--- src/rtl/cabin_light_pkg.sv ---
// Shared definitions for the cabin lighting controller: zone modes and
// the mode-to-brightness mapping.
package cabin_light_pkg;

    typedef enum logic [1:0] {
        MODE_IDLE      = 2'b00,
        MODE_NORMAL    = 2'b01,
        MODE_DIMMING   = 2'b10,
        MODE_EMERGENCY = 2'b11
    } mode_e;

    // EMERGENCY has no target of its own; the level is frozen there.
    function automatic int unsigned mode_target(mode_e m, int unsigned pwm_w,
                                                int unsigned dim_level);
        case (m)
            MODE_NORMAL:  return (32'd1 << pwm_w) - 32'd1;
            MODE_DIMMING: return dim_level;
            default:      return 32'd0;
        endcase
    endfunction

endpackage

--- src/rtl/cabin_light_zone.sv ---
// One lighting zone: requested-mode register, brightness ramp and
// registered LED drive (PWM compare or emergency blink).
module cabin_light_zone #(
    parameter int unsigned PWM_W     = 8,
    parameter int unsigned DIM_LEVEL = 64
) (
    input  logic             clk_i,
    input  logic             rst_i,
    input  logic             tick_i,
    input  logic [PWM_W-1:0] pwm_cnt_i,
    input  logic             blink_i,
    input  logic             emerg_i,
    input  logic [1:0]       mode_sel_i,
    input  logic             mode_valid_i,
    output logic             led_o,
    output logic [1:0]       state_o,
    output logic [PWM_W-1:0] level_o,
    output logic             busy_o
);
    import cabin_light_pkg::*;

    mode_e            req_q, req_d;
    mode_e            state_q, state_d;
    logic [PWM_W-1:0] level_q, level_d;
    logic             led_q, led_d;
    mode_e            eff;
    logic [PWM_W-1:0] target;
    logic             frozen;

    // The override is applied combinationally so the ramp freezes on the
    // same edge emerg_all is first seen; zone_state is the registered copy.
    always_comb begin
        eff    = emerg_i ? MODE_EMERGENCY : req_q;
        frozen = (eff == MODE_EMERGENCY);
        target = PWM_W'(mode_target(eff, PWM_W, DIM_LEVEL));
    end

    always_comb begin
        req_d   = mode_valid_i ? mode_e'(mode_sel_i) : req_q;
        state_d = eff;
        level_d = level_q;
        if (tick_i && !frozen) begin
            if (level_q < target) begin
                level_d = level_q + 1'b1;
            end else if (level_q > target) begin
                level_d = level_q - 1'b1;
            end
        end
        if (frozen) begin
            led_d = blink_i;
        end else if (level_q == '1) begin
            led_d = 1'b1;
        end else begin
            led_d = (pwm_cnt_i < level_q);
        end
    end

    always_ff @(posedge clk_i or posedge rst_i) begin
        if (rst_i) begin
            req_q   <= MODE_IDLE;
            state_q <= MODE_IDLE;
            level_q <= '0;
            led_q   <= 1'b0;
        end else begin
            req_q   <= req_d;
            state_q <= state_d;
            level_q <= level_d;
            led_q   <= led_d;
        end
    end

    assign led_o   = led_q;
    assign state_o = state_q;
    assign level_o = level_q;
    assign busy_o  = !frozen && (level_q != target);

endmodule

--- src/rtl/cabin_light_ctrl.sv ---
// Multi-zone cabin lighting controller: shared ramp prescaler, PWM and
// blink counters driving NUM_ZONES independent zone instances.
module cabin_light_ctrl #(
    parameter int unsigned NUM_ZONES = 4,
    parameter int unsigned PWM_W     = 8,
    parameter int unsigned RAMP_DIV  = 16,
    parameter int unsigned DIM_LEVEL = 64,
    parameter int unsigned BLINK_W   = 4
) (
    input  logic                       clk,
    input  logic                       reset,
    input  logic [2*NUM_ZONES-1:0]     mode_sel,
    input  logic [NUM_ZONES-1:0]       mode_valid,
    input  logic                       emerg_all,
    output logic [NUM_ZONES-1:0]       led,
    output logic [2*NUM_ZONES-1:0]     zone_state,
    output logic [PWM_W*NUM_ZONES-1:0] level,
    output logic [NUM_ZONES-1:0]       busy
);
    import cabin_light_pkg::*;

    localparam int unsigned PRE_W = (RAMP_DIV > 1) ? $clog2(RAMP_DIV) : 1;

    logic [PRE_W-1:0]   pre_q, pre_d;
    logic [PWM_W-1:0]   pwm_q, pwm_d;
    logic [BLINK_W-1:0] blink_q, blink_d;
    logic               tick;

    always_comb begin
        tick    = (pre_q == PRE_W'(RAMP_DIV - 1));
        pre_d   = tick ? '0 : pre_q + 1'b1;
        pwm_d   = pwm_q + 1'b1;
        blink_d = blink_q + 1'b1;
    end

    always_ff @(posedge clk or posedge reset) begin
        if (reset) begin
            pre_q   <= '0;
            pwm_q   <= '0;
            blink_q <= '0;
        end else begin
            pre_q   <= pre_d;
            pwm_q   <= pwm_d;
            blink_q <= blink_d;
        end
    end

    for (genvar z = 0; z < NUM_ZONES; z++) begin : g_zone
        cabin_light_zone #(
            .PWM_W    (PWM_W),
            .DIM_LEVEL(DIM_LEVEL)
        ) u_zone (
            .clk_i       (clk),
            .rst_i       (reset),
            .tick_i      (tick),
            .pwm_cnt_i   (pwm_q),
            .blink_i     (blink_q[BLINK_W-1]),
            .emerg_i     (emerg_all),
            .mode_sel_i  (mode_sel[2*z +: 2]),
            .mode_valid_i(mode_valid[z]),
            .led_o       (led[z]),
            .state_o     (zone_state[2*z +: 2]),
            .level_o     (level[PWM_W*z +: PWM_W]),
            .busy_o      (busy[z])
        );
    end

endmodule

--- config.mk ---
export PLATFORM = asap7
export DESIGN_NAME = cabin_light_ctrl
export DESIGN_NICKNAME = d
export VERILOG_FILES = /design/src/rtl/cabin_light_pkg.sv /design/src/rtl/cabin_light_zone.sv /design/src/rtl/cabin_light_ctrl.sv
export SDC_FILE = /design/constraint.sdc
export NUM_CORES = 1
export LEC_CHECK = 0
export BUFFER_PORTS_ARGS = -buffer_cell BUFx2_ASAP7_75t_R
export CAP_MARGIN = 10
export CORE_UTILIZATION = 59
export CORNER = TC
export CTS_CLUSTER_SIZE = 12
export DETAILED_ROUTE_END_ITERATION = 8
export PLACE_DENSITY = 0.82
export RECOVER_POWER = 25
export SLEW_MARGIN = 20
export SYNTH_ARGS = -nofsm -noshare
export SYNTH_HDL_FRONTEND = slang
export SYNTH_HIERARCHICAL = 1
export SYNTH_MINIMUM_KEEP_SIZE = 0
export SYNTH_SLANG_ARGS = --single-unit
--- constraint.sdc ---
# times in ps, capacitances in fF
create_clock -name clk -period 580 [get_ports clk]
set_clock_uncertainty 15 [all_clocks]
set_input_delay 58 -clock clk [delete_from_list [all_inputs] [get_ports clk]]
set_output_delay 58 -clock clk [all_outputs]
set_load 10 [all_outputs]
==> out/qor.json, run 1 <==
{
  "groute.usage.overall": 0.09354,
  "die-width_um": 12.68,
  "critical_path.max_fanout": 12,
  "clock_latency_on_the_worst_skew_pair_ps": 62,
  "drt-pass1-iter-count": 4,
  "syn2layout_area_growth_pct": 13.09,
  "async_reset_ff_frac": 1.000,
  "power.ir.vdd_worst_uv": 2422,
  "power.static_leakage_nw": 59.95,
  "drt-vias-per-instance": 6.673,
  "rr_startpoint": "g_zone[3].u_zone/level_o[3]$_DFFE_PP0P_",
  "status": "finished clean",
  "first_global_vias": 4398,
  "rrSetupSlack_ps": 96,
  "cts_tree": "done",
  "critical_path.cell_chain": "OR4x1 > OR3x1 > AND4x1 > OAI21x1 > FAx1 > OR3x1 > OR3x1 > NOR2x1 > OA21x2 > XNOR2x1",
  "detail_route.iter0.violations": 99,
  "place.detailed.hpwl_um": 897.6,
  "std_cell_rows": 39,
  "post-route-min-period_ps": 484.1,
  "die-area_um2": 160.8,
  "flop_and_latch_count_out_of_synthesis": 68,
  "clock_tree.htree_level_count": 3,
  "synthTopCellsByCount": "90 x INVx1_ASAP7_75t_R, 68 x DFFASRHQNx1_ASAP7_75t_R, 48 x OA21x2_ASAP7_75t_R",
  "number_of_nets_in_the_final_layout": 641,
  "route.detailed.drc": 0,
  "coreArea_um2": 112.0,
  "cellPowerDensity_nw_per_um2": 5306,
  "syn-cell-area_um2": 67.30,
  "synth_top_area_cell": "DFFASRHQNx1_ASAP7_75t_R",
  "clock_slew_at_reported_path_ffs_ps": 23,
  "grt_pass1_wl_mm": 2.012,
  "ys_seq_area_frac": 0.3830,
  "route.final.wire_length_mm": 1.201,
  "max-slew-margin-rel": 0.5860,
  "place.gp.congestion": 0.5668,
  "grt_max_degree": 17,
  "final-setup-viol-count": 0,
  "holdPathEnd": "g_zone[2].u_zone/req_q[0]$_DFFE_PP0P_",
  "layout_cell_share_with_drive_strength_beyond_1": 0.3115,
  "io-pin-count": 63,
  "cpMostUsedCell": "OR3x1_ASAP7_75t_R",
  "cts-root-buf": "BUFx4_ASAP7_75t_R",
  "critical_path.reg2reg.endpoint": "g_zone[3].u_zone/level_o[6]$_DFFE_PP0P_",
  "antenna_violating_nets_post_route": 0,
  "crit_path_max_incr_delay_ps": 98,
  "netlist_instances": 503,
  "power.total_mw": 0.4038,
  "cts_resized": 0,
  "worst_ep_arrival_time_ps": 513,
  "critical_path.top_delay_family": "simple AND/OR/NAND/NOR gates",
  "min-delay-start": "mode_valid[2]",
  "grt_setup_unrepaired": "no",
  "maxCapViolations": 0,
  "routedWlPerCell_um": 1.706,
  "cp-start-kind": "flip-flop",
  "clock_path_buffers": 2,
  "die_height_um": 12.68,
  "hold_path_class": "input port to flip-flop",
  "min_path_cells": 3,
  "tns_ps": 0,
  "r2r_cells": 10,
  "overall_via_count_from_detail_route": 4698,
  "timing.critical_path.required_ps": 609,
  "synth.area.top_cells": "DFFASRHQNx1_ASAP7_75t_R 38%, OA21x2_ASAP7_75t_R 7.3%, INVx1_ASAP7_75t_R 5.8%",
  "yosys.cell_types.count": 26,
  "finalHoldViolations": 0,
  "synth.top_cell.area_share": 0.3830,
  "antenna_cells": 0,
  "yosys_warnings": 36,
  "numClockSinks": 68,
  "tightest_slew_ps": 132.5,
  "cts_hold_buffers": 0,
  "layout_worst_path_cycle_share": 0.8346,
  "dominantRegCellSynth": "DFFASRHQNx1_ASAP7_75t_R",
  "synth_most_common_cell": "INVx1_ASAP7_75t_R",
  "cts_setup_buffers": 0,
  "cpMaxStageDelayCell": "DFFASRHQNx1_ASAP7_75t_R",
  "floorplan.initialDensity": 0.6008,
  "tritoncts.num_buffers": 9,
  "post-route-util": 0.6794,
  "final_max_slew_viol_count": 0,
  "buffer_ports.inserted": 62,
  "timing.hold.ws_ps": 4.872,
  "stdcell_count": 704,
  "critical_path_class": "flip-flop to flip-flop",
  "cp_num_buf_inv": 0,
  "postSynthAreaPerCell_um2": 0.1338,
  "dpl.cell_count": 689,
  "max_freq_mhz": 2066,
  "end_kind": "flip-flop",
  "grt_remaining_overflow": 0
}
==> metrics by stage <==
stage	area [um^2]	setup WS, ps
floorplan	70.06	142.2
global placement	74.49	105.7
detailed placement	74.49	97.94
CTS	76.11	99.49
global route	76.11	78.64
finish	76.11	95.93
==> cell families (layout without fill, tap and decap cells) <==
family | Yosys count | in the layout | synth area share
and+or+nand+nor | 167 | 167 | 0.2262
xor gates and xnor gates | 41 | 41 | 0.1025
adders and majority gates | 8 | 8 | 0.01993
other | 5 | 68 | 0.003250
DFF | 68 | 68 | 0.3830
AOI/OAI and AO/OA | 104 | 104 | 0.1677
buffers and inverters | 110 | 170 | 0.09749
==> sequential cells by signal, summed over array words and instances (netlist names) <==
| register | count |
|---|---|
| pre_q | 4 |
| g_zone.u_zone/led_o | 4 |
| g_zone.u_zone/state_o | 8 |
| pwm_q | 8 |
| g_zone.u_zone/req_q | 8 |
| blink_q | 4 |
| g_zone.u_zone/level_o | 32 |
==> cell type report <==
cell class	instances	area, um^2
Fill cell	600	35.91
Multi-Input combinational cell	320	34.74
Sequential cell	68	25.78
Timing Repair Buffer	65	4.782
Inverter	90	3.937
Tie cell	68	2.974
Tap cell	78	2.274
Clock buffer	12	1.371
Clock inverter	3	0.2479
==> power breakdown <==
group          internal (mW)  total [mW]  switching [mW]
Sequential             0.131       0.152          0.0213
Combinational         0.0592       0.156          0.0965
Clock                 0.0448      0.0960          0.0512
Total                  0.235       0.404           0.169
==> routing by layer <==
| metal | up-vias | wire [um] | global-route usage |
|---|---|---|---|
| M5 | 0 | 33 | 0.02814 |
| M6 | 0 | 0 | 0 |
| M7 | - | 0 | 0 |
| M4 | 47 | 125 | 0.02503 |
| M1 | 1768 | - | - |
| M3 | 298 | 610 | 0.1911 |
| M2 | 2585 | 432 | 0.2147 |
==> tightest hold or removal path: cells and delay by family <==
family                 cells  cell delay (ps)
buffers and inverters      1               17
and+or+nand+nor            1                8
AOI/OAI and AO/OA          1               15
==> worst max-delay path by stage <==
stage / from / slack (ps) / depth (start not counted) / to
2_1_floorplan: g_zone[0].u_zone/level_o[6]$_DFFE_PP0P_ / 142 / 11 / g_zone[0].u_zone/level_o[6]$_DFFE_PP0P_
3_3_place_gp: g_zone[0].u_zone/level_o[4]$_DFFE_PP0P_ / 106 / 10 / g_zone[0].u_zone/level_o[6]$_DFFE_PP0P_
3_5_place_dp: g_zone[0].u_zone/level_o[4]$_DFFE_PP0P_ / 98 / 10 / g_zone[0].u_zone/level_o[6]$_DFFE_PP0P_
4_1_cts: g_zone[0].u_zone/level_o[4]$_DFFE_PP0P_ / 99 / 10 / g_zone[0].u_zone/level_o[6]$_DFFE_PP0P_
5_1_grt: g_zone[0].u_zone/level_o[4]$_DFFE_PP0P_ / 79 / 10 / g_zone[0].u_zone/level_o[6]$_DFFE_PP0P_
6_report: g_zone[3].u_zone/level_o[3]$_DFFE_PP0P_ / 96 / 10 / g_zone[3].u_zone/level_o[6]$_DFFE_PP0P_
==> layout by cell type, fill, tap and decap left out, types with 4 or more instances in the layout <==
cell                     Yosys  layout
INVx1_ASAP7_75t_R           90      90
DFFASRHQNx1_ASAP7_75t_R     68      68
TIEHIx1_ASAP7_75t_R          5      68
BUFx2_ASAP7_75t_R            4      63
OA21x2_ASAP7_75t_R          48      48
NAND2x1_ASAP7_75t_R         36      36
OR3x1_ASAP7_75t_R           32      32
AO21x1_ASAP7_75t_R          25      25
XNOR2x1_ASAP7_75t_R         22      22
NOR2x1_ASAP7_75t_R          21      21
AND2x2_ASAP7_75t_R          20      20
AND4x1_ASAP7_75t_R          20      20
AND3x1_ASAP7_75t_R          16      16
XNOR2x2_ASAP7_75t_R         15      15
OR2x2_ASAP7_75t_R           12      12
BUFx4_ASAP7_75t_R            0       9
AO22x1_ASAP7_75t_R           8       8
OAI22x1_ASAP7_75t_R          8       8
OAI21x1_ASAP7_75t_R          7       7
OR4x1_ASAP7_75t_R            6       6
XOR2x2_ASAP7_75t_R           4       4
AND2x4_ASAP7_75t_R           4       4
OA211x2_ASAP7_75t_R          4       4
OA222x2_ASAP7_75t_R          4       4
MAJx2_ASAP7_75t_R            4       4
FAx1_ASAP7_75t_R             4       4
Note: power is estimated with default switching activity, not from simulation.
==> run 2, diff against run 1 <==
==> constraint.sdc (replaced) <==
# times in ps, capacitances in fF
create_clock -name clk -period 480 [get_ports clk]
set_clock_uncertainty 15 [all_clocks]
set_input_delay 48 -clock clk [delete_from_list [all_inputs] [get_ports clk]]
set_output_delay 48 -clock clk [all_outputs]
set_load 10 [all_outputs]
==> run 2 against run 1 <==
Global-route usage is 0.21 points higher. Critical endpoint unchanged. Critical path depth stayed put. Die area stayed put. Final area is 3.4% higher. Non-clock buffer count is 30 higher. Power is 24% higher. Clock-buffer cell count is 1 higher. Wire length is 3.1% higher.
==> out/qor.json, run 2 (synthesis gave the netlist of run 1 again) <==
{
  "hold_path_class": "input port to async pin",
  "post-route-util": {"value": 0.7026, "change": "+0.02317"},
  "cts_tree": "done",
  "route.final.wire_length": {"value": 1.238, "unit": "mm", "change": "+3.1%"},
  "detail_route.iter0.violations": {"value": 64, "change": "-35%"},
  "power.total": {"value": 0.5012, "unit": "mW", "change": "+24%"},
  "drt-vias-per-instance": {"value": 6.652, "change": "-0.32%"},
  "largest_reg_flops": {"value": 32, "change": "unchanged"},
  "post-route-min-period": {"value": 412.3, "unit": "ps", "change": "-71.79 ps"},
  "floorplan.initialDensity": {"value": 0.6008, "change": "unchanged"},
  "layout_commonest_cell": "INVx1_ASAP7_75t_R",
  "leading_cell_types_in_the_layout_fill_and_taps_excluded": "90 x INVx1_ASAP7_75t_R, 75 x BUFx2_ASAP7_75t_R, 68 x DFFASRHQNx1_ASAP7_75t_R, 68 x TIEHIx1_ASAP7_75t_R, 48 x OA21x2_ASAP7_75t_R",
  "end_kind": "flip-flop",
  "clock_tree.htree_level_count": {"value": 3, "change": "unchanged"},
  "std_cell_rows": {"value": 39, "change": "unchanged"},
  "place.detailed.hpwl": {"value": 947.6, "unit": "um", "change": "+5.6%"},
  "first_global_vias": {"value": 4444, "change": "+1.0%"},
  "max-slew-margin-rel": {"value": 0.5932, "change": "+0.007237"},
  "power.static_leakage": {"value": 64.07, "unit": "nW", "change": "+6.9%"},
  "grt_max_degree": {"value": 17, "change": "unchanged"},
  "clock_path_buffers": {"value": 2, "change": "unchanged"},
  "groute.usage.overall": {"value": 0.09563, "change": "+0.002090"},
  "comb_power_share": {"value": 0.414, "change": "+0.028"},
  "critical_path.reg2reg.endpoint": "g_zone[3].u_zone/level_o[6]$_DFFE_PP0P_",
  "dpl_cell_area": {"value": 76.06, "unit": "um^2", "change": "+2.1%"},
  "register_area": {"value": 25.78, "unit": "um^2", "change": "unchanged"},
  "total_switching_power": {"value": 0.2041, "unit": "mW", "change": "+21%"},
  "max_freq": {"value": 2426, "unit": "MHz", "change": "+17%"},
  "routedWlPerCell": {"value": 1.684, "unit": "um", "change": "-1.3%"},
  "dpl.cell_count": {"value": 707, "change": "+2.6%"},
  "power.clock.fraction": {"value": 0.240, "change": "+0.002"},
  "final.setup.worst_slack": {"value": 67.72, "unit": "ps", "change": "-28.21 ps"},
  "route.detailed.drc": {"value": 0, "change": "unchanged"},
  "timing.critical_path.required": {"value": 512, "unit": "ps", "change": "-97 ps"},
  "fillerInstances": {"value": 590, "change": "-1.7%"},
  "power.ir.vdd_worst": {"value": 3183, "unit": "uV", "change": "+31%"},
  "grt_setup_unrepaired": "no",
  "timing.hold.ws": {"value": 2.307, "unit": "ps", "change": "-2.565 ps"},
  "cts-root-buf": "BUFx4_ASAP7_75t_R",
  "antenna_violating_nets_post_route": {"value": 0, "change": "unchanged"},
  "rrSetupSlack": {"value": 68, "unit": "ps", "change": "-28 ps"},
  "antenna_cells": {"value": 0, "change": "unchanged"},
  "maxCapViolations": {"value": 0, "change": "unchanged"},
  "final-setup-viol-count": {"value": 0, "change": "unchanged"},
  "critical_path.max_fanout": {"value": 7, "change": "-5"},
  "finalHoldViolations": {"value": 0, "change": "unchanged"},
  "swShare": {"value": 0.4073, "change": "-0.01122"},
  "multiInputGateArea": {"value": 34.74, "unit": "um^2", "change": "unchanged"},
  "dp_worst_slack": {"value": 65.71, "unit": "ps", "change": "-32.23 ps"},
  "coreArea": {"value": 112.0, "unit": "um^2", "change": "unchanged"},
  "io-pin-count": {"value": 63, "change": "unchanged"},
  "worst_ep_arrival_time": {"value": 444, "unit": "ps", "change": "-68 ps"},
  "drt-pass1-iter-count": {"value": 4, "change": "unchanged"},
  "tns": {"value": 0, "unit": "ps", "change": "unchanged"},
  "status": "finished clean",
  "tritoncts.num_buffers": {"value": 9, "change": "unchanged"},
  "die_height": {"value": 12.68, "unit": "um", "change": "unchanged"},
  "grt_pass1_wl": {"value": 2.033, "unit": "mm", "change": "+1.0%"},
  "place.gp.congestion": {"value": 0.5590, "change": "-1.4%"},
  "r2r_cells": {"value": 10, "change": "unchanged"},
  "seqPwrFrac": {"value": 0.346, "change": "-0.031"},
  "stdcell_count": {"value": 735, "change": "+4.4%"},
  "rr_startpoint": "g_zone[3].u_zone/level_o[6]$_DFFE_PP0P_",
  "internal_power": {"value": 0.2970, "unit": "mW", "change": "+27%"},
  "grt_remaining_overflow": {"value": 0, "change": "unchanged"},
  "cellPowerDensity": {"value": 6368, "unit": "nW/um^2", "change": "+20%"},
  "buffer_ports.inserted": {"value": 62, "change": "unchanged"},
  "numClockSinks": {"value": 68, "change": "unchanged"},
  "cp-start-kind": "flip-flop",
  "overall_via_count_from_detail_route": {"value": 4889, "change": "+4.1%"},
  "die-width": {"value": 12.68, "unit": "um", "change": "unchanged"},
  "die-area": {"value": 160.8, "unit": "um^2", "change": "unchanged"},
  "final_design_area_no_fill": {"value": 78.70, "unit": "um^2", "change": "+3.4%"},
  "tightest_slew": {"value": 130.2, "unit": "ps", "change": "-2.316 ps"},
  "layout_cell_share_with_drive_strength_beyond_1": {"value": 0.3440, "change": "+0.03249"},
  "layout_worst_path_cycle_share": {"value": 0.8589, "change": "+0.02431"},
  "syn2layout_area_growth_pct": 16.94,
  "critical_path_class": "flip-flop to flip-flop",
  "final_max_slew_viol_count": {"value": 0, "change": "unchanged"},
  "number_of_nets_in_the_final_layout": {"value": 671, "change": "+4.7%"},
  "clock_slew_at_reported_path_ffs": {"value": 23, "unit": "ps", "change": "about the same"},
  "clock_latency_on_the_worst_skew_pair": {"value": 63, "unit": "ps", "change": "about the same"}
}
-- run 2: critical path: stages, from the launching register on --
cell	delay, ps
DFFASRHQNx1_ASAP7_75t_R	87
OR4x1_ASAP7_75t_R	49
OR3x1_ASAP7_75t_R	35
AND4x1_ASAP7_75t_R	22
OAI21x1_ASAP7_75t_R	19
FAx1_ASAP7_75t_R	36
OR3x1_ASAP7_75t_R	42
OR3x1_ASAP7_75t_R	34
NOR2x1_ASAP7_75t_R	10
OA21x2_ASAP7_75t_R	24
XNOR2x1_ASAP7_75t_R	21
-- run 2: layout make-up --
| type | count | share of cell area |
|---|---|---|
| Tap cell | 78 | 0.02890 |
| Multi-Input combinational cell | 320 | 0.4415 |
| Timing Repair Buffer | 95 | 0.09189 |
| Clock inverter | 3 | 0.002779 |
| Inverter | 90 | 0.05002 |
| Clock buffer | 13 | 0.01964 |
| Tie cell | 68 | 0.03779 |
| Sequential cell | 68 | 0.3275 |
-- run 2: worst max path at each step --
stage,from,endpoint,slack [ps],depth (start not counted)
after CTS,g_zone[3].u_zone/level_o[6]$_DFFE_PP0P_,g_zone[3].u_zone/level_o[6]$_DFFE_PP0P_,69,10
final,g_zone[3].u_zone/level_o[6]$_DFFE_PP0P_,g_zone[3].u_zone/level_o[6]$_DFFE_PP0P_,68,10
after floorplan,g_zone[0].u_zone/level_o[6]$_DFFE_PP0P_,g_zone[0].u_zone/level_o[6]$_DFFE_PP0P_,42,11
after global routing,g_zone[3].u_zone/level_o[6]$_DFFE_PP0P_,g_zone[3].u_zone/level_o[6]$_DFFE_PP0P_,59,10
after detailed placement,g_zone[3].u_zone/level_o[6]$_DFFE_PP0P_,g_zone[3].u_zone/level_o[6]$_DFFE_PP0P_,66,10
after global placement,g_zone[2].u_zone/level_o[6]$_DFFE_PP0P_,g_zone[2].u_zone/level_o[6]$_DFFE_PP0P_,76,10
-- run 2: power groups by stage --
stage	clock (mW)	sequential [mW]	combinational (mW)
global route	0.127	0.175	0.215
detailed placement	0	0.178	0.206
global placement	0	0.177	0.204
CTS	0.121	0.174	0.207
floorplan	0	0.175	0.181
finish	0.120	0.174	0.208
-- run 2: repair_timing --
item,4_1_cts,5_1_grt
gates resized for setup,0,0
hold buffers,8,4
setup buffers,0,0
endpoints found under the hold margin,8,4
-- run 2: routing by layer --
| metal | wire length, um | track usage | share of wire |
|---|---|---|---|
| M7 | 0 | 0 | 0 |
| M6 | 0 | 0 | 0 |
| M5 | 35 | 0.02586 | 0.028 |
| M4 | 123 | 0.02773 | 0.099 |
| M3 | 650 | 0.2002 | 0.53 |
| M2 | 429 | 0.2144 | 0.35 |
==> run 3, diff against run 2 <==
--- a/config.mk
+++ b/config.mk
@@ -5,13 +5,16 @@
 export SDC_FILE = /design/constraint.sdc
 export NUM_CORES = 1
 export LEC_CHECK = 0
+export ABC_AREA = 1
 export BUFFER_PORTS_ARGS = -buffer_cell BUFx2_ASAP7_75t_R
 export CAP_MARGIN = 10
-export CORE_UTILIZATION = 59
+export CELL_PAD_IN_SITES_DETAIL_PLACEMENT = 0
+export CELL_PAD_IN_SITES_GLOBAL_PLACEMENT = 2
+export CORE_UTILIZATION = 25
 export CORNER = TC
 export CTS_CLUSTER_SIZE = 12
 export DETAILED_ROUTE_END_ITERATION = 8
-export PLACE_DENSITY = 0.82
+export PLACE_DENSITY_LB_ADDON = 0.1
 export RECOVER_POWER = 25
 export SLEW_MARGIN = 20
 export SYNTH_ARGS = -nofsm -noshare
==> run 3 against run 2 <==
Power grew to 2.7 times the previous value. First-iteration DRC count is 100% higher. Core utilization is 41 points lower. Clock power is 10% higher. Register-to-register slack worse by 8 ps. Synthesized area is 30% higher. Combinational power grew to 4.6 times the previous value. Global-route usage is 3.9 points lower. Cell count is 29% higher. Sequential power is 43% higher.
==> out/qor.json, run 3 <==
{
  "number_of_nets_in_the_final_layout": {"value": 825, "change": "+23%"},
  "buffer_ports.inserted": {"value": 62, "change": "unchanged"},
  "die-area": {"value": 428.1, "unit": "um^2", "change": "+170%"},
  "synth.area.top_cells": "DFFASRHQNx1_ASAP7_75t_R 30%, XOR2x2_ASAP7_75t_R 9.0%, NOR2x1_ASAP7_75t_R 8.7%",
  "route.detailed.drc": {"value": 0, "change": "unchanged"},
  "clock_latency_on_the_worst_skew_pair": {"value": 66, "unit": "ps", "change": "+3 ps"},
  "total_switching_power": {"value": 0.6917, "unit": "mW", "change": "+240%"},
  "status": "finished clean",
  "floorplan.initialDensity": {"value": 0.2553, "change": "-0.3455"},
  "critical_path.max_fanout": {"value": 14, "change": "+7"},
  "detail_route.iter0.violations": {"value": 128, "change": "+100%"},
  "groute.usage.overall": {"value": 0.05626, "change": "-0.03937"},
  "syn2layout_area_growth_pct": 15.03,
  "max_freq": {"value": 2380, "unit": "MHz", "change": "-1.9%"},
  "ys_seq_area_frac": {"value": 0.2952, "change": "-0.08786"},
  "tightest_slew": {"value": 141.7, "unit": "ps", "change": "+11.51 ps"},
  "cellPowerDensity": {"value": 13260, "unit": "nW/um^2", "change": "+110%"},
  "power.clock.fraction": {"value": 0.099, "change": "-0.141"},
  "timing.critical_path.required": {"value": 513, "unit": "ps", "change": "about the same"},
  "final_max_slew_viol_count": {"value": 0, "change": "unchanged"},
  "timing.hold.ws": {"value": 5.716, "unit": "ps", "change": "+3.408 ps"},
  "synth_top_area_cell": "DFFASRHQNx1_ASAP7_75t_R",
  "swShare": {"value": 0.5192, "change": "+0.1119"},
  "place.gp.congestion": {"value": 0.5316, "change": "-4.9%"},
  "postSynthAreaPerCell": {"value": 0.1339, "unit": "um^2", "change": "+0.11%"},
  "std_cell_rows": {"value": 68, "change": "+74%"},
  "grt_remaining_overflow": {"value": 0, "change": "unchanged"},
  "route.final.wire_length": {"value": 1.930, "unit": "mm", "change": "+56%"},
  "yosys_warnings": {"value": 36, "change": "unchanged"},
  "place.detailed.hpwl": {"value": 1.487, "unit": "mm", "change": "+57%"},
  "m4_wirelength": {"value": 87, "unit": "um", "change": "-29%"},
  "async_reset_ff_frac": {"value": 1.000, "change": "unchanged"},
  "grtUsagem2": {"value": 0.1322, "change": "-0.08215"},
  "layout_cell_share_with_drive_strength_beyond_1": {"value": 0.3469, "change": "+0.002926"},
  "yosys.cell_types.count": {"value": 34, "change": "+31%"},
  "syn-cell-area": {"value": 87.33, "unit": "um^2", "change": "+30%"},
  "drt-pass1-iter-count": {"value": 4, "change": "unchanged"},
  "internal_power": {"value": 0.6405, "unit": "mW", "change": "+120%"},
  "m3_length": {"value": 931, "unit": "um", "change": "+43%"},
  "coreArea": {"value": 342.0, "unit": "um^2", "change": "+210%"},
  "grt_pass1_wl": {"value": 3.024, "unit": "mm", "change": "+49%"},
  "synth_most_common_cell": "INVx1_ASAP7_75t_R",
  "drt-vias-per-instance": {"value": 6.064, "change": "-8.8%"},
  "cts_tree": "done",
  "seqPwrFrac": {"value": 0.186, "change": "-0.160"},
  "overall_via_count_from_detail_route": {"value": 5737, "change": "+17%"},
  "max-slew-margin-rel": {"value": 0.5573, "change": "-0.03598"},
  "worst_ep_arrival_time": {"value": 453, "unit": "ps", "change": "+9 ps"},
  "gr-max-usage-layer": "M2",
  "tritoncts.num_buffers": {"value": 9, "change": "unchanged"},
  "synth.top_cell.area_share": {"value": 0.2952, "change": "-0.08786"},
  "maxCapViolations": {"value": 0, "change": "unchanged"},
  "fillerInstances": {"value": 1644, "change": "+180%"},
  "io-pin-count": {"value": 63, "change": "unchanged"},
  "grt_use_m3": {"value": 0.1116, "change": "-0.08859"},
  "routedLengthm2": {"value": 866, "unit": "um", "change": "+100%"},
  "grt_max_degree": {"value": 17, "change": "unchanged"},
  "cts-root-buf": "BUFx4_ASAP7_75t_R",
  "die-width": {"value": 20.69, "unit": "um", "change": "+63%"},
  "final-setup-viol-count": {"value": 0, "change": "unchanged"},
  "grt.m4_usage": {"value": 0.01773, "change": "-0.009996"},
  "clock_path_buffers": {"value": 2, "change": "unchanged"},
  "comb_power_share": {"value": 0.715, "change": "+0.301"},
  "largest_reg_flops": {"value": 32, "change": "unchanged"},
  "finalHoldViolations": {"value": 0, "change": "unchanged"},
  "post-route-min-period": {"value": 420.1, "unit": "ps", "change": "+7.848 ps"},
  "numClockSinks": {"value": 68, "change": "unchanged"},
  "tns": {"value": 0, "unit": "ps", "change": "unchanged"},
  "cp-start-kind": "flip-flop",
  "clock_slew_at_reported_path_ffs": {"value": 23, "unit": "ps", "change": "about the same"},
  "synthTopCellsByCount": "90 x INVx1_ASAP7_75t_R, 87 x NOR2x1_ASAP7_75t_R, 68 x DFFASRHQNx1_ASAP7_75t_R",
  "clock_tree.htree_level_count": {"value": 3, "change": "unchanged"},
  "die_height": {"value": 20.69, "unit": "um", "change": "+63%"},
  "flop_and_latch_count_out_of_synthesis": {"value": 68, "change": "unchanged"},
  "hold_path_class": "input port to async pin",
  "grt_setup_unrepaired": "no",
  "power.static_leakage": {"value": 65.93, "unit": "nW", "change": "+2.9%"},
  "first_global_vias": {"value": 5533, "change": "+25%"},
  "power.ir.vdd_worst": {"value": 2560, "unit": "uV", "change": "-20%"},
  "layout_worst_path_cycle_share": {"value": 0.8753, "change": "+0.01635"},
  "leading_cell_types_in_the_layout_fill_and_taps_excluded": "90 x INVx1_ASAP7_75t_R, 88 x BUFx2_ASAP7_75t_R, 87 x NOR2x1_ASAP7_75t_R",
  "routedWlPerCell": {"value": 2.040, "unit": "um", "change": "+21%"},
  "dominantRegCellSynth": "DFFASRHQNx1_ASAP7_75t_R",
  "critical_path_class": "flip-flop to flip-flop",
  "antenna_cells": {"value": 0, "change": "unchanged"},
  "antenna_violating_nets_post_route": {"value": 0, "change": "unchanged"},
  "end_kind": "flip-flop",
  "layout_commonest_cell": "INVx1_ASAP7_75t_R",
  "netlist_instances": {"value": 652, "change": "+30%"}
}
-- run 3: stage by stage --
| stage | worst slack (ps) | utilization | instances | cell area, um^2 | total power [mW] |
|---|---|---|---|---|---|
| finish | 59.87 | 0.2937 | 946 | 100.5 | 1.332 |
| global route | 41.25 | 0.2937 | 946 | 100.5 | 1.394 |
| CTS | 51.48 | 0.2937 | 946 | 100.5 | 1.351 |
| detailed placement | 56.11 | 0.2832 | 907 | 96.88 | 1.210 |
| global placement | 56.58 | 0.2832 | 907 | 96.88 | 1.212 |
| floorplan | 47.74 | - | 715 | 90.09 | 1.129 |
-- run 3: layout make-up --
type,instances,area (um^2),share of cell area
clock buffer,15,1.823,0.01814
timing repair buffer,108,8.252,0.08215
multi-input combinational,439,52.09,0.5186
sequential,68,25.78,0.2566
tie,68,2.974,0.02961
inverter,112,5.570,0.05544
tap,136,3.966,0.03948
-- run 3: worst paths after layout --
path	startpoint	end	slack [ps]	cells after the start
min in group clk	mode_valid[1]	g_zone[1].u_zone/req_q[0]$_DFFE_PP0P_	8	3
max	g_zone[1].u_zone/level_o[2]$_DFFE_PP0P_	g_zone[1].u_zone/level_o[6]$_DFFE_PP0P_	60	13
min reg2reg	blink_q[0]$_DFF_PP0_	blink_q[0]$_DFF_PP0_	40	0
max reg2reg	g_zone[1].u_zone/level_o[2]$_DFFE_PP0P_	g_zone[1].u_zone/level_o[6]$_DFFE_PP0P_	60	13
max in group asynchronous	reset	blink_q[0]$_DFF_PP0_	409	2
min	reset	g_zone[1].u_zone/level_o[1]$_DFFE_PP0P_	6	2
-- run 3: per-layer routing --
metal / share of wire / vias to the layer above
M7: 0 / -
M3: 0.48 / 155
M5: 0.023 / 0
M1: - / 2242
M2: 0.45 / 3296
M6: 0 / 0
M4: 0.045 / 44
-- run 3: logic make-up after synthesis --
logic type | Yosys count | share of synthesized area
and+or+nand+nor | 218 | 0.2698
other | 5 | 0.002504
adders and majority gates | 8 | 0.01536
buffers and inverters | 140 | 0.1058
xor gates and xnor gates | 67 | 0.1260
AOI/OAI and AO/OA | 146 | 0.1853
DFF | 68 | 0.2952
-- run 3: worst max-delay path: stages, from the launching register on --
cell                     delay, ps
DFFASRHQNx1_ASAP7_75t_R         95
INVx6_ASAP7_75t_R               17
NAND2x2_ASAP7_75t_R             21
NOR2x1_ASAP7_75t_R              21
NAND2x2_ASAP7_75t_R             18
OAI21x1_ASAP7_75t_R             24
NOR2x2_ASAP7_75t_R              17
BUFx3_ASAP7_75t_R               38
XOR2x2_ASAP7_75t_R              40
NAND2x2_ASAP7_75t_R             17
NOR2x1_ASAP7_75t_R              14
AOI21x1_ASAP7_75t_R             15
XOR2x2_ASAP7_75t_R              30
AOI21x1_ASAP7_75t_R             12
-- run 3: timing repair --
item / CTS / global route
resized for setup: 0 / 0
endpoints found under the hold margin: 8 / 0
hold buffers: 24 / 0
setup buffers: 0 / 0
-- run 3: power groups by stage --
stage	clock, mW	combinational (mW)	sequential [mW]
after floorplan	0	0.903	0.225
after global placement	0	0.959	0.253
after detailed placement	0	0.956	0.254
after CTS	0.138	0.964	0.250
after global routing	0.143	0.998	0.253
final	0.132	0.953	0.248
